### config.mk
export PLATFORM = ihp-sg13g2
export DESIGN_NAME = bsg_cache_dma_to_sram
export DESIGN_NICKNAME = d
export VERILOG_FILES = /design/src/rtl/bsg_cache_dma_to_sram.sv
export SDC_FILE = /design/constraint.sdc
export NUM_CORES = 1
export LEC_CHECK = 0
export BUFFER_PORTS_ARGS = -buffer_cell sg13g2_buf_4
export CAP_MARGIN = 25
export CELL_PAD_IN_SITES_DETAIL_PLACEMENT = 0
export CELL_PAD_IN_SITES_GLOBAL_PLACEMENT = 1
export CORE_AREA = 20 20 246 249
export DETAILED_ROUTE_END_ITERATION = 8
export DIE_AREA = 0 0 266 269
export MAX_ROUTING_LAYER = Metal4
export PLACE_DENSITY_LB_ADDON = 0.1
export SETUP_SLACK_MARGIN = 0.1
export SLEW_MARGIN = 20
export SYNTH_ARGS = -nofsm -noshare
export SYNTH_HDL_FRONTEND = slang
export SYNTH_SLANG_ARGS = --single-unit
### constraint.sdc
create_clock -name clk_i -period 1.57 [get_ports clk_i]
set_input_delay 0.314 -clock clk_i [delete_from_list [all_inputs] [get_ports clk_i]]
set_output_delay 0.314 -clock clk_i [all_outputs]
set_load 0.05 [all_outputs]
### src/rtl/bsg_cache_dma_to_sram.sv
// ---------------------------------------------------------------------------
// bsg_cache_dma_to_sram
//
// Downstream DMA endpoint for bsg_cache backed by an on-chip, single-port
// SRAM with a one-cycle synchronous read. It serves one block transfer at a
// time: a fill (read) streams a whole block back to the cache, and an
// eviction (write) stores the words whose mask bit is set.
//
// Optional feature macro: BSG_CACHE_DMA_TO_SRAM_STATS_EN
//   defined   -> fill_count_o / evict_count_o count completed transfers
//   undefined -> both count ports are tied to zero, no counter flops
//
// Ports:
//   clk_i, reset_i            clock, synchronous active-high reset
//   dma_pkt_i/_v_i/_yumi_o    {write_not_read, addr, mask} request packet
//   dma_data_o/_v_o/_ready_i  fill words returned to the cache
//   dma_data_i/_v_i/_yumi_o   evicted words arriving from the cache
//   mem_v_o/_w_o/_addr_o      SRAM access enable, write select, word address
//   mem_data_o / mem_data_i   SRAM write data / read data (one cycle later)
//   fill_count_o              completed fills (stats feature)
//   evict_count_o             completed evictions (stats feature)
// ---------------------------------------------------------------------------
module bsg_cache_dma_to_sram #(
   parameter int addr_width_p          = 30,
   parameter int data_width_p          = 64,
   parameter int block_size_in_words_p = 8,
   parameter int els_p                 = 2048,
   localparam int mem_addr_width_lp    = (els_p > 1) ? $clog2(els_p) : 1,
   localparam int dma_pkt_width_lp     = 1 + addr_width_p + block_size_in_words_p
) (
   input  logic                         clk_i,
   input  logic                         reset_i,

   input  logic [dma_pkt_width_lp-1:0]  dma_pkt_i,
   input  logic                         dma_pkt_v_i,
   output logic                         dma_pkt_yumi_o,

   output logic [data_width_p-1:0]      dma_data_o,
   output logic                         dma_data_v_o,
   input  logic                         dma_data_ready_i,

   input  logic [data_width_p-1:0]      dma_data_i,
   input  logic                         dma_data_v_i,
   output logic                         dma_data_yumi_o,

   output logic                         mem_v_o,
   output logic                         mem_w_o,
   output logic [mem_addr_width_lp-1:0] mem_addr_o,
   output logic [data_width_p-1:0]      mem_data_o,
   input  logic [data_width_p-1:0]      mem_data_i,

   output logic [31:0]                  fill_count_o,
   output logic [31:0]                  evict_count_o
);

   localparam int lgWordBytes = $clog2(data_width_p / 8);
   localparam int lgBlock     = $clog2(block_size_in_words_p);
   localparam int cntWidth    = lgBlock + 1;
   localparam int idxWidth    = (lgBlock > 0) ? lgBlock : 1;

   localparam logic [cntWidth-1:0]          lastWordIdx = cntWidth'(block_size_in_words_p - 1);
   localparam logic [cntWidth-1:0]          blockWords  = cntWidth'(block_size_in_words_p);
   localparam logic [mem_addr_width_lp-1:0] offsetMask  = mem_addr_width_lp'(block_size_in_words_p - 1);

   typedef enum logic [1:0] {
      eIdle,
      eRead,
      eWrite
   } state_e;

   state_e                         state_q, state_d;
   logic [mem_addr_width_lp-1:0]   base_q, base_d;
   logic [block_size_in_words_p-1:0] mask_q, mask_d;
   // wordCnt counts issued reads during a fill and consumed words during an evict
   logic [cntWidth-1:0]            wordCnt_q, wordCnt_d;
   logic [cntWidth-1:0]            sentCnt_q, sentCnt_d;
   logic                           inFlight_q, inFlight_d;

   logic [data_width_p-1:0]        fifoMem_q [2];
   logic [1:0]                     fifoCnt_q, fifoCnt_d;
   logic                           wrPtr_q, wrPtr_d;
   logic                           rdPtr_q, rdPtr_d;

   logic                           pktWriteNotRead;
   logic [addr_width_p-1:0]        pktWordAddr;
   logic [block_size_in_words_p-1:0] pktMask;
   logic                           unusedAddrBits;

   logic                           fifoEmpty;
   logic                           headValid;
   logic [data_width_p-1:0]        headData;
   logic                           deq;
   logic                           deqFifo;
   logic                           enq;
   logic                           issue;
   logic                           lastFillHs;
   logic                           lastEvictYumi;
   logic [mem_addr_width_lp-1:0]   curAddr;

   // Split the request packet. The word address is the byte address scaled
   // down to words; only the bits that fit the SRAM depth are kept, so block
   // addresses alias silently beyond els_p words.
   always_comb begin
      pktWriteNotRead = dma_pkt_i[dma_pkt_width_lp-1];
      pktWordAddr     = dma_pkt_i[block_size_in_words_p +: addr_width_p] >> lgWordBytes;
      pktMask         = dma_pkt_i[block_size_in_words_p-1:0];
      unusedAddrBits  = ^pktWordAddr;
   end

   // Two-entry return FIFO with a fall-through path: when the FIFO is empty
   // the SRAM read data is presented directly, so the first word is visible
   // in the same cycle it comes out of the SRAM. A read is only issued when
   // the FIFO plus the read in flight leave room, so nothing is ever lost
   // while the cache is backpressuring.
   always_comb begin
      fifoEmpty  = (fifoCnt_q == 2'd0);
      headValid  = !fifoEmpty || inFlight_q;
      headData   = fifoEmpty ? mem_data_i : fifoMem_q[rdPtr_q];
      deq        = headValid && dma_data_ready_i;
      deqFifo    = deq && !fifoEmpty;
      enq        = inFlight_q && !(fifoEmpty && deq);
      issue      = (state_q == eRead) && (wordCnt_q != blockWords)
                   && ((fifoCnt_q + {1'b0, inFlight_q}) < 2'd2);
      fifoCnt_d  = fifoCnt_q + 2'(enq) - 2'(deqFifo);
      wrPtr_d    = wrPtr_q ^ enq;
      rdPtr_d    = rdPtr_q ^ deqFifo;
      inFlight_d = issue;
      dma_data_v_o = headValid;
      dma_data_o   = headValid ? headData : '0;
   end

   // Events marking the end of a transfer, shared by the FSM and the stats.
   always_comb begin
      lastFillHs    = (state_q == eRead) && deq && (sentCnt_q == lastWordIdx);
      lastEvictYumi = (state_q == eWrite) && dma_data_v_i && (wordCnt_q == lastWordIdx);
      curAddr       = base_q + mem_addr_width_lp'(wordCnt_q);
   end

   // Transfer FSM: next state and all handshake / SRAM outputs.
   always_comb begin
      state_d         = state_q;
      base_d          = base_q;
      mask_d          = mask_q;
      wordCnt_d       = wordCnt_q;
      sentCnt_d       = sentCnt_q;
      dma_pkt_yumi_o  = 1'b0;
      dma_data_yumi_o = 1'b0;
      mem_v_o         = 1'b0;
      mem_w_o         = 1'b0;
      mem_addr_o      = '0;
      mem_data_o      = '0;

      case (state_q)
         eIdle: begin
            dma_pkt_yumi_o = dma_pkt_v_i;
            if (dma_pkt_v_i) begin
               base_d    = pktWordAddr[mem_addr_width_lp-1:0] & ~offsetMask;
               mask_d    = pktMask;
               wordCnt_d = '0;
               sentCnt_d = '0;
               state_d   = pktWriteNotRead ? eWrite : eRead;
            end
         end

         eRead: begin
            mem_v_o = issue;
            if (issue) begin
               mem_addr_o = curAddr;
               wordCnt_d  = wordCnt_q + 1'b1;
            end
            if (deq) begin
               sentCnt_d = sentCnt_q + 1'b1;
            end
            if (lastFillHs) begin
               state_d = eIdle;
            end
         end

         eWrite: begin
            dma_data_yumi_o = dma_data_v_i;
            if (dma_data_v_i) begin
               if (mask_q[wordCnt_q[idxWidth-1:0]]) begin
                  mem_v_o    = 1'b1;
                  mem_w_o    = 1'b1;
                  mem_addr_o = curAddr;
                  mem_data_o = dma_data_i;
               end
               wordCnt_d = wordCnt_q + 1'b1;
            end
            if (lastEvictYumi) begin
               state_d = eIdle;
            end
         end

         default: begin
            state_d = eIdle;
         end
      endcase
   end

   // Control state. Clearing inFlight on reset drops any SRAM read that
   // returns after reset instead of pushing it into the FIFO.
   always_ff @(posedge clk_i) begin
      if (reset_i) begin
         state_q    <= eIdle;
         base_q     <= '0;
         mask_q     <= '0;
         wordCnt_q  <= '0;
         sentCnt_q  <= '0;
         inFlight_q <= 1'b0;
         fifoCnt_q  <= '0;
         wrPtr_q    <= 1'b0;
         rdPtr_q    <= 1'b0;
      end else begin
         state_q    <= state_d;
         base_q     <= base_d;
         mask_q     <= mask_d;
         wordCnt_q  <= wordCnt_d;
         sentCnt_q  <= sentCnt_d;
         inFlight_q <= inFlight_d;
         fifoCnt_q  <= fifoCnt_d;
         wrPtr_q    <= wrPtr_d;
         rdPtr_q    <= rdPtr_d;
      end
   end

   // FIFO storage; validity is tracked by the counter, so no reset needed.
   always_ff @(posedge clk_i) begin
      if (enq) begin
         fifoMem_q[wrPtr_q] <= mem_data_i;
      end
   end

`ifdef BSG_CACHE_DMA_TO_SRAM_STATS_EN
   logic [31:0] fillCount_q;
   logic [31:0] evictCount_q;

   // Completed-transfer counters; they wrap naturally at 2^32.
   always_ff @(posedge clk_i) begin
      if (reset_i) begin
         fillCount_q  <= '0;
         evictCount_q <= '0;
      end else begin
         if (lastFillHs) begin
            fillCount_q <= fillCount_q + 32'd1;
         end
         if (lastEvictYumi) begin
            evictCount_q <= evictCount_q + 32'd1;
         end
      end
   end

   assign fill_count_o  = fillCount_q;
   assign evict_count_o = evictCount_q;
`else
   assign fill_count_o  = 32'd0;
   assign evict_count_o = 32'd0;
`endif

endmodule

Yosys cells after proc, flatten, opt, wreduce, memory -nomap -nowiden
Memories as Yosys holds them, arrays and structs flattened. A register that Yosys moved wholly into a read port is not among the register bits.
Cells that the tools add are included.
- $add $sub $neg: 6
- magnitude comparators: 2
- equal/unequal tests: 11
- mux-type cells: 31
- bitwise logic cells: 2
- reduce and logical (&&, ||, !) cells: 21
- operator list (kind ; number):
    $mux 64 ; 5
    $mux 11 ; 3
    $pmux 11 s2 ; 1
    $mux 4 ; 4
    $ne 2x2->1 const B ; 6
    $pmux 4 s3 ; 1
    $add 11x4->11 ; 1
    $logic_and 1x1->1 ; 10
    $mux 1 ; 9
    $add 4x1->4 const B ; 2
    $eq 4x3->1 const B ; 2
    $mux 2 ; 4
    $pmux 4 s2 ; 1
    $pmux 2 s3 ; 1
    $reduce_and 3->1 ; 2
    $add 2x1->2 ; 2
    $logic_not 2->1 ; 2
    $lt 3x4->1 const B ; 1
    $ne 4x4->1 const B ; 1
    $reduce_and 4->1 ; 1
    $bmux 1 s3 ; 1
    $reduce_bool 3->1 ; 1
    $eq 2x1->1 const B ; 1
    $eq 2x2->1 const B ; 1
    8 further kinds ; 10
- register bits: 31
- RAM bits: 128
- output and inout port bits: 208
- logic and storage cells: 83
- memories kept: 1
- memories (name ; depth ; bits a word ; read ports ; clocked after memory_dff ; wr ports ; line ; text):
    fifoMem_q ; 2 ; 64 ; 1 ; 1 ; 1 ; 79 ; logic [data_width_p-1:0] fifoMem_q [2];

Logic depth before layout (Yosys ltp)
Gate-level depths: netlist of run 1.
- depth in word-level cells: 9
- mapped depth: 9

Least setup slack after synthesis of run 1
OpenSTA, ideal clock, no wires.
- path type: flip-flop to output port
- start: reg state_q[1]
- end: out mem_addr_o[3]
- data arrival time: 1223 ps
- slack: 33 ps
- stages on the path, launching flop included: 10
- cells stage by stage: dfrbpq_1 buf_8 nor2b_1 and2_1 buf_4 and2_1 buf_8 nor2_2 buf_8 nor2_1
- cells in the longest elaborated chain, start to end: 5
- ends and longest elaborated chain (element ; line ; text):
    from (decl) ; 71 ; state_e state_q, state_d;
    from (signal assigned) ; 205 ; state_q <= eIdle;
    from (signal assigned) ; 215 ; state_q <= state_d;
    $eq 2x1->1 ; 122, 153 ;
    $logic_and 1x1->1 ; 122 ; issue = (state_q == eRead) && (wordCnt_q != blockWords)
    $logic_and 1x1->1 ; 123 ; && ((fifoCnt_q + {1'b0, inFlight_q}) < 2'd2);
    $mux 11 ; 167 ; if (issue) begin
    $pmux 11 s2 * ; 153 ; case (state_q)
    to (decl) ; 48 ; output logic [mem_addr_width_lp-1:0] mem_addr_o,
Mark *: on every way between the ends. The rest lies on a longest branch, timed or not.

Worst setup path after layout of run 1
- start: reg wordCnt_q[0]
- end: out mem_addr_o[0]
- cells in the longest elaborated chain, start to end: 5
- ends and longest elaborated chain (element ; line ; text):
    from (decl) ; 75 ; logic [cntWidth-1:0] wordCnt_q, wordCnt_d;
    from (signal assigned) ; 218 ; wordCnt_q <= wordCnt_d;
    branches (longest 4 deep; another with $add 11x4->11) ; -- ;
    $pmux 11 s2 * ; 153 ;
Mark *: on every way between the ends. The select of a mux whose other input is x is not followed.

==> results.toml, run 1 <==
[outcome]
status = "finished, violations left"
violations = "max-fanout violations, negative setup slack"

[sta]
rsz0062_at_grt = "true"
setup_viol = 137
worst_pin_slew_ns = 0.3122
finalCritPeriodShare_pct = 115.9
drv_slew = 0
drv_fanout = 1
fmax_mhz = 549.5
finClkSkew_ns = 0.005173
finalCriticalPeriod_ns = 1.820
postLayoutSetupSlackWorst_ns = -0.2500
setup-tns-final_ns = -17.78
hold_viol = 0
relSlewSlack_pct = 87.55

[place]
io_buffers = 293
dp_hpwl_um = 32390
place_area_sq_um = 21650
place.gp.congestion = 0.6524

[setup_path]
crit_arrival_ns = 1.51
cp-end-kind = "output port"
worstPathRequired_ns = 1.26
crit_type = "flip-flop to output port"
critPathLaunchType = "flip-flop"
cp_max_fo = 4

[floorplanning]
dieArea_sq_um = 71550
rows = 59
core_area_sq_um = 50310
num_io_pins = 380
initial_core_util_pct = 32.16
die_w_um = 266
die_h_um = 269
tapCellCount = 0

[power_and_ir_drop]
p_leak_nw = 1767
worst_ir_drop_vdd_v = 0.005527
power.density_nw_per_um2 = 503.3

[finish]
antenna_cells = 0
drive_above_1_share_pct = 32.22
fin_area_sq_um = 25930
area_growth_pct = 60.28
fin_nets = 1703

[min_path]
holdCritPathClass = "input pin to flip-flop"

[routing]
vias_per_cell = 4.950
wl_um = 41180
vias = 7573
drcViolationCount = 0
drt_iter0_drc = 272
wl_per_cell_um = 26.92
ant_nets = 0
first_pass_iters = 4

[synth]
ys.flop_type = "dfrbpq_1"
synth_cells = 922
synth_seq_cells = 159
synth_top_cell_by_area = "dfrbpq_1"
yosys.area.top_type_share_pct = 48.14
synth_area_leaders = "dfrbpq_1, mux2_1, a21oi_1"
synthesis.area_sq_um = 16180
syn_avg_cell_area_sq_um = 17.55
yosysWarnings = 1
ys_seq_area_share_pct = 48.14
ys_types = 36

[global_route]
track_usage_pct = 10.26
grt-ovfl-total = 0
grt_pass1_wl_um = 61200
antenna_found_initial = 0
first_global_vias = 8317
grt_start_max_net_pins = 17

[clock_network]
holdBufCountCts = 0
clkTransAtPathRegs_ns = 0.03
ctsLongestPathBuffers = 3
cts_inserted_buffers = 49
clkSinkCount = 159
cts_tree = "built"
root_buffer = "buf_8"
htreeDepth = 5
insertion_delay_ns = 0.37

[run]
drv_cap = 0
[path summary, 6_finish.rpt]
path	from	endpoint	slack, ns	cells past startpoint
max	wordCnt_q[0]$_SDFFE_PP0P_	mem_addr_o[0]	-0.25	8
min	dma_pkt_i[7]	mask_q[7]$_SDFFE_PP0P_	0.11	3
max reg2reg	inFlight_q$_SDFF_PP0_	fifoMem_q[0][49]$_DFFE_PP_	0.23	8
min reg2reg	mask_q[1]$_SDFFE_PP0P_	mask_q[1]$_SDFFE_PP0P_	0.30	2
[cell usage after synthesis, types with 5 or more instances]
library cell and count:
nor2_1 23, nor2b_1 73, mux2_1 129, and2_1 69, buf_2 5, xor2_1 7, nand2_1 42, dfrbpq_1 159
buf_1 104, buf_4 16, nand3_1 71, o21ai_1 72, a21oi_1 86, buf_8 18, inv_1 6
[registers in the layout (all words and copies together) (netlist names)]
signal      count
wordCnt_q       4
mask_q          8
inFlight_q      1
fifoCnt_q       2
fifoMem_q     128
state_q         2
sentCnt_q       4
base_q          8
rdPtr_q         1
wrPtr_q         1
[timing repair]
action	4_1_cts	5_1_grt
gates resized for setup	188	71
setup endpoints to repair	151	167
pin swaps	81	38
setup buffers	40	21
[layer usage]
metal / track usage (%) / wire (um) / up-vias
Metal1: - / - / 4201
Metal2: 18.59 / 23580 / 3333
Metal3: 11.82 / 17490 / 39
Metal4: 0 / 117 / 0
Metal5: - / 0 / -
[cells by family after synthesis]
group | synth area share [%]
AOI/OAI and AO/OA | 9.420
xor gates and xnor gates | 0.9869
buffers and inverters | 9.768
DFF | 48.14
muxes | 14.94
other | 0.08972
and+or+nand+nor | 16.65
[per-stage QoR]
step / setup WS, ns / hold slack, ns / power, mW / util [%] / instances
2_1_floorplan: 0.03313 / 0.2757 / 7.957 / - / 1143
3_3_place_gp: -0.01692 / 0.2883 / 8.493 / 42.99 / 1417
3_5_place_dp: -0.1039 / 0.2925 / 8.508 / 43.02 / 1419
4_1_cts: -0.2832 / 0.08276 / 13.10 / 49.80 / 1509
5_1_grt: -0.3880 / 0.07582 / 13.60 / 51.54 / 1530
6_report: -0.2500 / 0.1119 / 13.05 / 51.54 / 1530
[layout make-up]
class	count	area (sq um)
clock inverter	1	5.443
fill	2870	24380
tie	223	1618
inverter	6	38.10
clock buffer	49	1504
timing repair buffer	482	8098
sequential	159	7798
multi-input combinational	610	6869
[layout by cell type (no fill, tap or decap), types with 7 or more instances in the layout]
master / count
and2_1: 63
nand3_1: 71
buf_4: 259
buf_16: 49
dfrbpq_1: 154
nor2_1: 15
tiehi: 159
nand2_1: 41
tielo: 64
nor2b_1: 69
buf_1: 72
a21oi_1: 84
o21ai_1: 72
buf_8: 119
mux2_1: 129
buf_2: 32
nor2_2: 10
xor2_1: 7
[report_power, final]
| part | total, mW | internal (mW) | switching [mW] |
|---|---|---|---|
| registers | 6.60 | 6.40 | 0.198 |
| clock network | 4.40 | 3.02 | 1.38 |
| logic | 2.05 | 1.10 | 0.943 |
| total | 13.1 | 10.5 | 2.52 |
[worst max-delay path, stage by stage (launching register included)]
cell      delay (ns)
dfrbpq_2        0.21
mux4_1          0.24
mux2_1          0.12
and2_2          0.12
buf_2           0.09
nor2_2          0.10
buf_1           0.11
nor2b_1         0.04
buf_4           0.10
Note: power is estimated with default switching activity, not from simulation.
==> run 2, diff against run 1 <==
--- a/config.mk
+++ b/config.mk
@@ -5,13 +5,14 @@
 export SDC_FILE = /design/constraint.sdc
 export NUM_CORES = 1
 export LEC_CHECK = 0
+export ABC_AREA = 1
 export BUFFER_PORTS_ARGS = -buffer_cell sg13g2_buf_4
 export CAP_MARGIN = 25
 export CELL_PAD_IN_SITES_DETAIL_PLACEMENT = 0
 export CELL_PAD_IN_SITES_GLOBAL_PLACEMENT = 1
-export CORE_AREA = 20 20 246 249
+export CORE_AREA = 20 20 231 234
 export DETAILED_ROUTE_END_ITERATION = 8
-export DIE_AREA = 0 0 266 269
+export DIE_AREA = 0 0 251 254
 export MAX_ROUTING_LAYER = Metal4
 export PLACE_DENSITY_LB_ADDON = 0.1
 export SETUP_SLACK_MARGIN = 0.1
==> run 2 against run 1 <==
Net effect:
- the run still ends with max-fanout violations, negative setup slack unresolved
- largest power group is now combinational logic
- clock power is essentially flat
- critical path type unchanged
- non-clock buffer count decreased by 1
- die area decreased by 11%
- cell count increased by 17%
- critical path depth is 4 higher
- area after synthesis rose by 2.7%
==> results.toml, run 2 <==
[floorplanning]
rows = 55
num_io_pins = 380
tapCellCount = 0
core_area_sq_um = 43810
dieArea_sq_um = 63750
die_w_um = 251
die_h_um = 254
initial_core_util_pct = 37.93

[place]
pre_cts_ws_ns = -0.03876
place_area_sq_um = 22230
dp_hpwl_um = 33470
place.gp.congestion = 0.6490
io_buffers = 293

[power_and_ir_drop]
clkPwrFrac_pct = 18.2
combPwrFrac_pct = 51.3
switching_share_pct = 33.04
p_leak_nw = 1302
worst_ir_drop_vdd_v = 0.01968
intPower_mw = 16.17
seqPwrFrac_pct = 30.5
power.density_nw_per_um2 = 886.7
p_switching_mw = 7.979

[finish]
final_util_pct = 62.18
fin_area_sq_um = 27240
regMostFlops = "fifoMem_q"
multi_input_area_sq_um = 7160
drive_above_1_share_pct = 36.91
antenna_cells = 0
reg_top3 = "fifoMem_q x128, base_q x8, mask_q x8"
final_common_cell = "o21ai_1"
ff_latch_area_sq_um = 7798
fillCellCount = 2332
largest_reg_flops = 128
area_growth_pct = 63.95
fin_nets = 1961
final_cell_mix = "o21ai_1, buf_4, nand2_1, buf_8, tiehi"

[global_route]
track_usage_pct = 11.80
antenna_found_initial = 0
grt_pass1_wl_um = 63650
grt-ovfl-total = 0
first_global_vias = 9320
grt_start_max_net_pins = 17

[synth]
synth_top_cell_by_area = "dfrbpq_1"
yosysMostFrequentCell = "o21ai_1"
synth.top_cells.by_count = "o21ai_1, nand2_1, dfrbpq_1"
synth_seq_cells = 159
synthesis.area_sq_um = 16610
syn_avg_cell_area_sq_um = 14.03
yosys.area.top_type_share_pct = 46.88
ys_types = 25
synth_area_leaders = "dfrbpq_1, o21ai_1, nand2_1"
yosysWarnings = 1
ys.flop_type = "dfrbpq_1"
ys_seq_area_share_pct = 46.88
synth_cells = 1184

[setup_path]
r2r-start = "fifoCnt_q[0]$_SDFF_PP0_"
critical_path.startpoint = "wordCnt_q[0]$_SDFFE_PP0P_"
cpMostUsedCell = "nor2_2"
critPathLaunchType = "flip-flop"
reg2regPathDepth = 12
worstPathRequired_ns = 1.26
cp_max_fo = 8
rr_endpoint = "fifoMem_q[1][7]$_DFFE_PP_"
cp-end-kind = "output port"
crit_type = "flip-flop to output port"
cp_slowest_cell = "dfrbpq_2"
path_cells = "buf_2 > nand3_1 > o21ai_1 > nor2_2 > nor2_2 > nor2_2 > buf_2 > buf_8 > buf_16 > buf_16 > nor2b_2 > buf_8"
slowest_delay_ns = 0.22
reg2reg_slack_ns = 0.19
crit_arrival_ns = 1.50

[routing]
metal3WireLength_um = 17620
wl_um = 42790
first_pass_iters = 4
vias_per_cell = 4.914
wl_metal2_um = 24850
vias = 8786
wl_per_cell_um = 23.93
drcViolationCount = 0
wl_metal4_um = 321
drt_iter0_drc = 252
ant_nets = 0

[clock_network]
holdBufCountCts = 0
cts_inserted_buffers = 49
htreeDepth = 5
ctsLongestPathBuffers = 3
clkTransAtPathRegs_ns = 0.03
insertion_delay_ns = 0.37
root_buffer = "buf_8"
clkSinkCount = 159
cts_tree = "built"

[sta]
holdWs_ns = 0.1082
rsz0062_at_grt = "true"
setup_viol = 124
fmax_mhz = 552.4
relSlewSlack_pct = 91.93
finalCritPeriodShare_pct = 115.3
postLayoutSetupSlackWorst_ns = -0.2403
hold_viol = 0
finClkSkew_ns = 0.004613
setup-tns-final_ns = -15.98
drv_slew = 0
finalCriticalPeriod_ns = 1.810
worst_pin_slew_ns = 0.2023
drv_fanout = 1

[min_path]
hold-path-endpoint = "state_q[0]$_SDFFE_PP0P_"
holdCritPathClass = "input pin to flip-flop"
holdPathStages = 2
min_from = "reset_i"

[run]
drv_cap = 0

[outcome]
violations = "max-fanout violations, negative setup slack"
status = "finished, violations left"
[run 2: metal layers]
layer / share of wire, % / track usage, % / vias to the layer above
Metal4: 0.75 / 0 / 0
Metal5: 0 / - / -
Metal1: - / - / 4857
Metal2: 58 / 21.92 / 3877
Metal3: 41 / 13.17 / 52
[run 2: kinds of logic after synthesis]
| family | synth area share (%) |
|---|---|
| compound gates | 21.01 |
| simple gates | 16.77 |
| buf+inv | 14.63 |
| flops | 46.88 |
| xor+xnor | 0.6116 |
| other cells | 0.08736 |
[run 2: worst max-delay path by stage]
stage               slack, ns  cells past startpoint              to
floorplan                0.03                     11  mem_data_o[14]
global placement        -0.02                      9   mem_addr_o[4]
detailed placement      -0.04                      9   mem_addr_o[4]
CTS                     -0.24                     12   mem_data_o[0]
global route            -0.38                     11  mem_addr_o[10]
finish                  -0.24                     12  mem_data_o[58]
[run 2: timing repair]
| action | CTS | global route |
|---|---|---|
| pin swaps | 41 | 6 |
| gates resized for setup | 403 | 60 |
| endpoints found under the setup margin | 142 | 227 |
| setup buffers | 29 | 10 |
| gates cloned | 0 | 0 |
[run 2: cell type report]
class                      count  area share [%]
multi-input combinational    737           26.28
clock buffer                  49           5.522
sequential                   159           28.63
inverter                     138           2.871
tie                          223           5.942
clock inverter                 1         0.01998
timing repair buffer         481           30.73
[run 2: worst max-delay path, delay by kind of cell (launching register included)]
kind            cells  cell delay [ns]
buf+inv             6             0.51
flops               1             0.22
compound gates      1             0.07
simple gates        5             0.32
[run 2: stage by stage]
stage	std cells	total power [mW]
2_1_floorplan	1405	12.51
3_3_place_gp	1699	15.42
3_5_place_dp	1699	15.49
4_1_cts	1778	23.90
5_1_grt	1788	25.28
6_report	1788	24.15
[run 2: power groups by stage]
| stage | logic [mW] | clock network (mW) | registers, mW |
|---|---|---|---|
| 2_1_floorplan | 5.21 | 0 | 7.31 |
| 6_report | 12.4 | 4.39 | 7.36 |
| 3_3_place_gp | 8.04 | 0 | 7.38 |
| 3_5_place_dp | 8.09 | 0 | 7.41 |
| 4_1_cts | 12.1 | 4.47 | 7.37 |
| 5_1_grt | 13.2 | 4.65 | 7.44 |
==> run 3, diff against run 2 <==
--- a/config.mk
+++ b/config.mk
@@ -10,9 +10,9 @@
 export CAP_MARGIN = 25
 export CELL_PAD_IN_SITES_DETAIL_PLACEMENT = 0
 export CELL_PAD_IN_SITES_GLOBAL_PLACEMENT = 1
-export CORE_AREA = 20 20 231 234
+export CORE_AREA = 20 20 239 242
 export DETAILED_ROUTE_END_ITERATION = 8
-export DIE_AREA = 0 0 251 254
+export DIE_AREA = 0 0 259 262
 export MAX_ROUTING_LAYER = Metal4
 export PLACE_DENSITY_LB_ADDON = 0.1
 export SETUP_SLACK_MARGIN = 0.1
==> constraint.sdc (replaced) <==
create_clock -name clk_i -period 1.5 [get_ports clk_i]
set_input_delay 0.45 -clock clk_i [delete_from_list [all_inputs] [get_ports clk_i]]
set_output_delay 0.45 -clock clk_i [all_outputs]
set_load 0.05 [all_outputs]
==> run 3 against run 2 <==
Net effect:
- the flow still finishes with violations (max-fanout violations, negative setup slack)
- non-clock buffer count increased by 26
- global-route usage decreased by 0.45 points
- clock-buffer cell count unchanged
- power increased by 9.1%
- hold slack improved by 0.14 ns
- wire length increased by 2.2%
- utilization decreased by 2.5 points
- sequential cell count unchanged
- via count increased by 0.41%
- critical path depth decreased by 1
==> results.toml, run 3 (synthesis gave the netlist of run 2 again) <==
[global_route]
grt-ovfl-total = 0
track_usage_pct = 11.36
antenna_found_initial = 0
first_global_vias = 9564
grt_start_max_net_pins = 17
grt_pass1_wl_um = 65360

[min_path]
holdCritPathClass = "input pin to flip-flop"
min_from = "reset_i"
hold-path-endpoint = "sentCnt_q[3]$_SDFFE_PP0P_"
holdPathStages = 2

[sta]
drv_fanout = 1
worst_pin_slew_ns = 0.1874
finalCriticalPeriod_ns = 1.880
rsz0062_at_grt = "true"
holdWs_ns = 0.2493
postLayoutSetupSlackWorst_ns = -0.3796
fmax_mhz = 532.0
finalCritPeriodShare_pct = 125.3
setup_viol = 141
hold_viol = 0
relSlewSlack_pct = 92.53
finClkSkew_ns = 0.004969
drv_slew = 0

[setup_path]
reg2regPathDepth = 14
critPathLaunchType = "flip-flop"
r2r-start = "fifoCnt_q[0]$_SDFF_PP0_"
rr_endpoint = "sentCnt_q[3]$_SDFFE_PP0P_"
cp-end-kind = "output port"
cp_max_fo = 7
worstPathRequired_ns = 1.05
reg2reg_slack_ns = 0.08
crit_arrival_ns = 1.43
crit_type = "flip-flop to output port"

[power_and_ir_drop]
finalPower_mw = 26.34
worst_ir_drop_vdd_v = 0.01956
power.density_nw_per_um2 = 921.2
p_leak_nw = 1508

[finish]
antenna_cells = 0
final_common_cell = "o21ai_1"
regMostFlops = "fifoMem_q"
fillCellCount = 2567
final_cell_mix = "o21ai_1, buf_4, nand2_1, buf_8, tiehi"
reg_top3 = "fifoMem_q x128, base_q x8, mask_q x8"
largest_reg_flops = 128
fin_nets = 1987
drive_above_1_share_pct = 38.37
area_growth_pct = 72.11

[clock_network]
ctsLongestPathBuffers = 3
clkTransAtPathRegs_ns = 0.03
root_buffer = "buf_8"
insertion_delay_ns = 0.37
cts_tree = "built"
clkSinkCount = 159
htreeDepth = 5
cts_inserted_buffers = 49

[floorplanning]
initial_core_util_pct = 34.70
core_area_sq_um = 47880
rows = 58
die_w_um = 259
die_h_um = 262
tapCellCount = 0
dieArea_sq_um = 67860
num_io_pins = 380

[routing]
drt_iter0_drc = 242
wl_metal4_um = 342
vias = 8822
drcViolationCount = 0
top_layer_used = "Metal4"
wl_um = 43750
metal3WireLength_um = 18060
wl_metal2_um = 25340
first_pass_iters = 5
wl_per_cell_um = 24.12
vias_per_cell = 4.863
ant_nets = 0

[place]
io_buffers = 293
dp_hpwl_um = 34480
pre_cts_ws_ns = -0.4461
place.gp.congestion = 0.6389

[outcome]
violations = "max-fanout violations, negative setup slack"
status = "finished, violations left"

[run]
drv_cap = 0
==> run 3: cell types whose count changed in the layout (fill, tap and decap cells not counted), moves of 7 or more <==
| cell | delta |
|---|---|
| buf_16 | +31 |
| buf_1 | +12 |
| buf_4 | -13 |
| a21oi_2 | +7 |
| a21oi_1 | -7 |
==> run 3: worst max path at each step <==
stage	startpoint	endpoint	depth (start not counted)
after CTS	wordCnt_q[1]$_SDFFE_PP0P_	mem_data_o[27]	11
after global placement	dma_data_v_i	mem_data_o[27]	10
after floorplan	dma_data_v_i	mem_data_o[14]	8
final	wordCnt_q[0]$_SDFFE_PP0P_	mem_data_o[40]	11
after detailed placement	dma_data_v_i	mem_data_o[55]	11
after global routing	wordCnt_q[0]$_SDFFE_PP0P_	mem_data_o[26]	11
==> run 3: routing by layer <==
| metal | vias to the layer above | GRT usage [%] |
|---|---|---|
| Metal3 | 46 | 12.79 |
| Metal1 | 4902 | - |
| Metal5 | - | - |
| Metal4 | 0 | 0 |
| Metal2 | 3874 | 20.94 |
==> run 3: what timing repair did <==
| item | in CTS | in global routing |
|---|---|---|
| resized for setup | 320 | 98 |
| setup endpoints to repair | 149 | 226 |
| pin swaps | 60 | 23 |
| setup buffers | 39 | 14 |
| cloned | 0 | 0 |
| hold buffers | 0 | 0 |
==> run 3: worst max-delay path, stage by stage (launching register included) <==
cell and delay, ns:
dfrbpq_2 0.22, buf_1 0.08, nand3_1 0.08, o21ai_1 0.05, nor2_1 0.06, nor2_2 0.07
nor2_2 0.07, buf_8 0.10, buf_16 0.08, buf_16 0.08, nor2b_2 0.07, buf_8 0.10
==> run 3: stage by stage <==
stage / TNS, ns / utilization, % / area [sq um] / std cells
6_report: -38.02 / 59.72 / 28590 / 1814
5_1_grt: -53.81 / 59.72 / 28590 / 1814
4_1_cts: -42.29 / 57.78 / 27670 / 1800
3_5_place_dp: -15.68 / 48.00 / 22980 / 1711
3_3_place_gp: -10.86 / 47.95 / 22960 / 1708
2_1_floorplan: -4.650 / - / 18760 / 1405
==> run 3: power breakdown <==
group / switching, mW / internal [mW]
clock: 1.45 / 3.16
sequential: 0.367 / 7.35
combinational: 6.78 / 7.24
==> run 3: area by class of cell <==
cell class                 count  area [sq um]  share of cell area [%]
inverter                     138         820.1                   2.868
sequential                   159          7802                   27.28
multi-input combinational    737          7234                   25.30
timing repair buffer         507          9611                   33.61
clock inverter                 1         5.443                 0.01904
clock buffer                  49          1504                   5.260
tie                          223          1618                   5.660
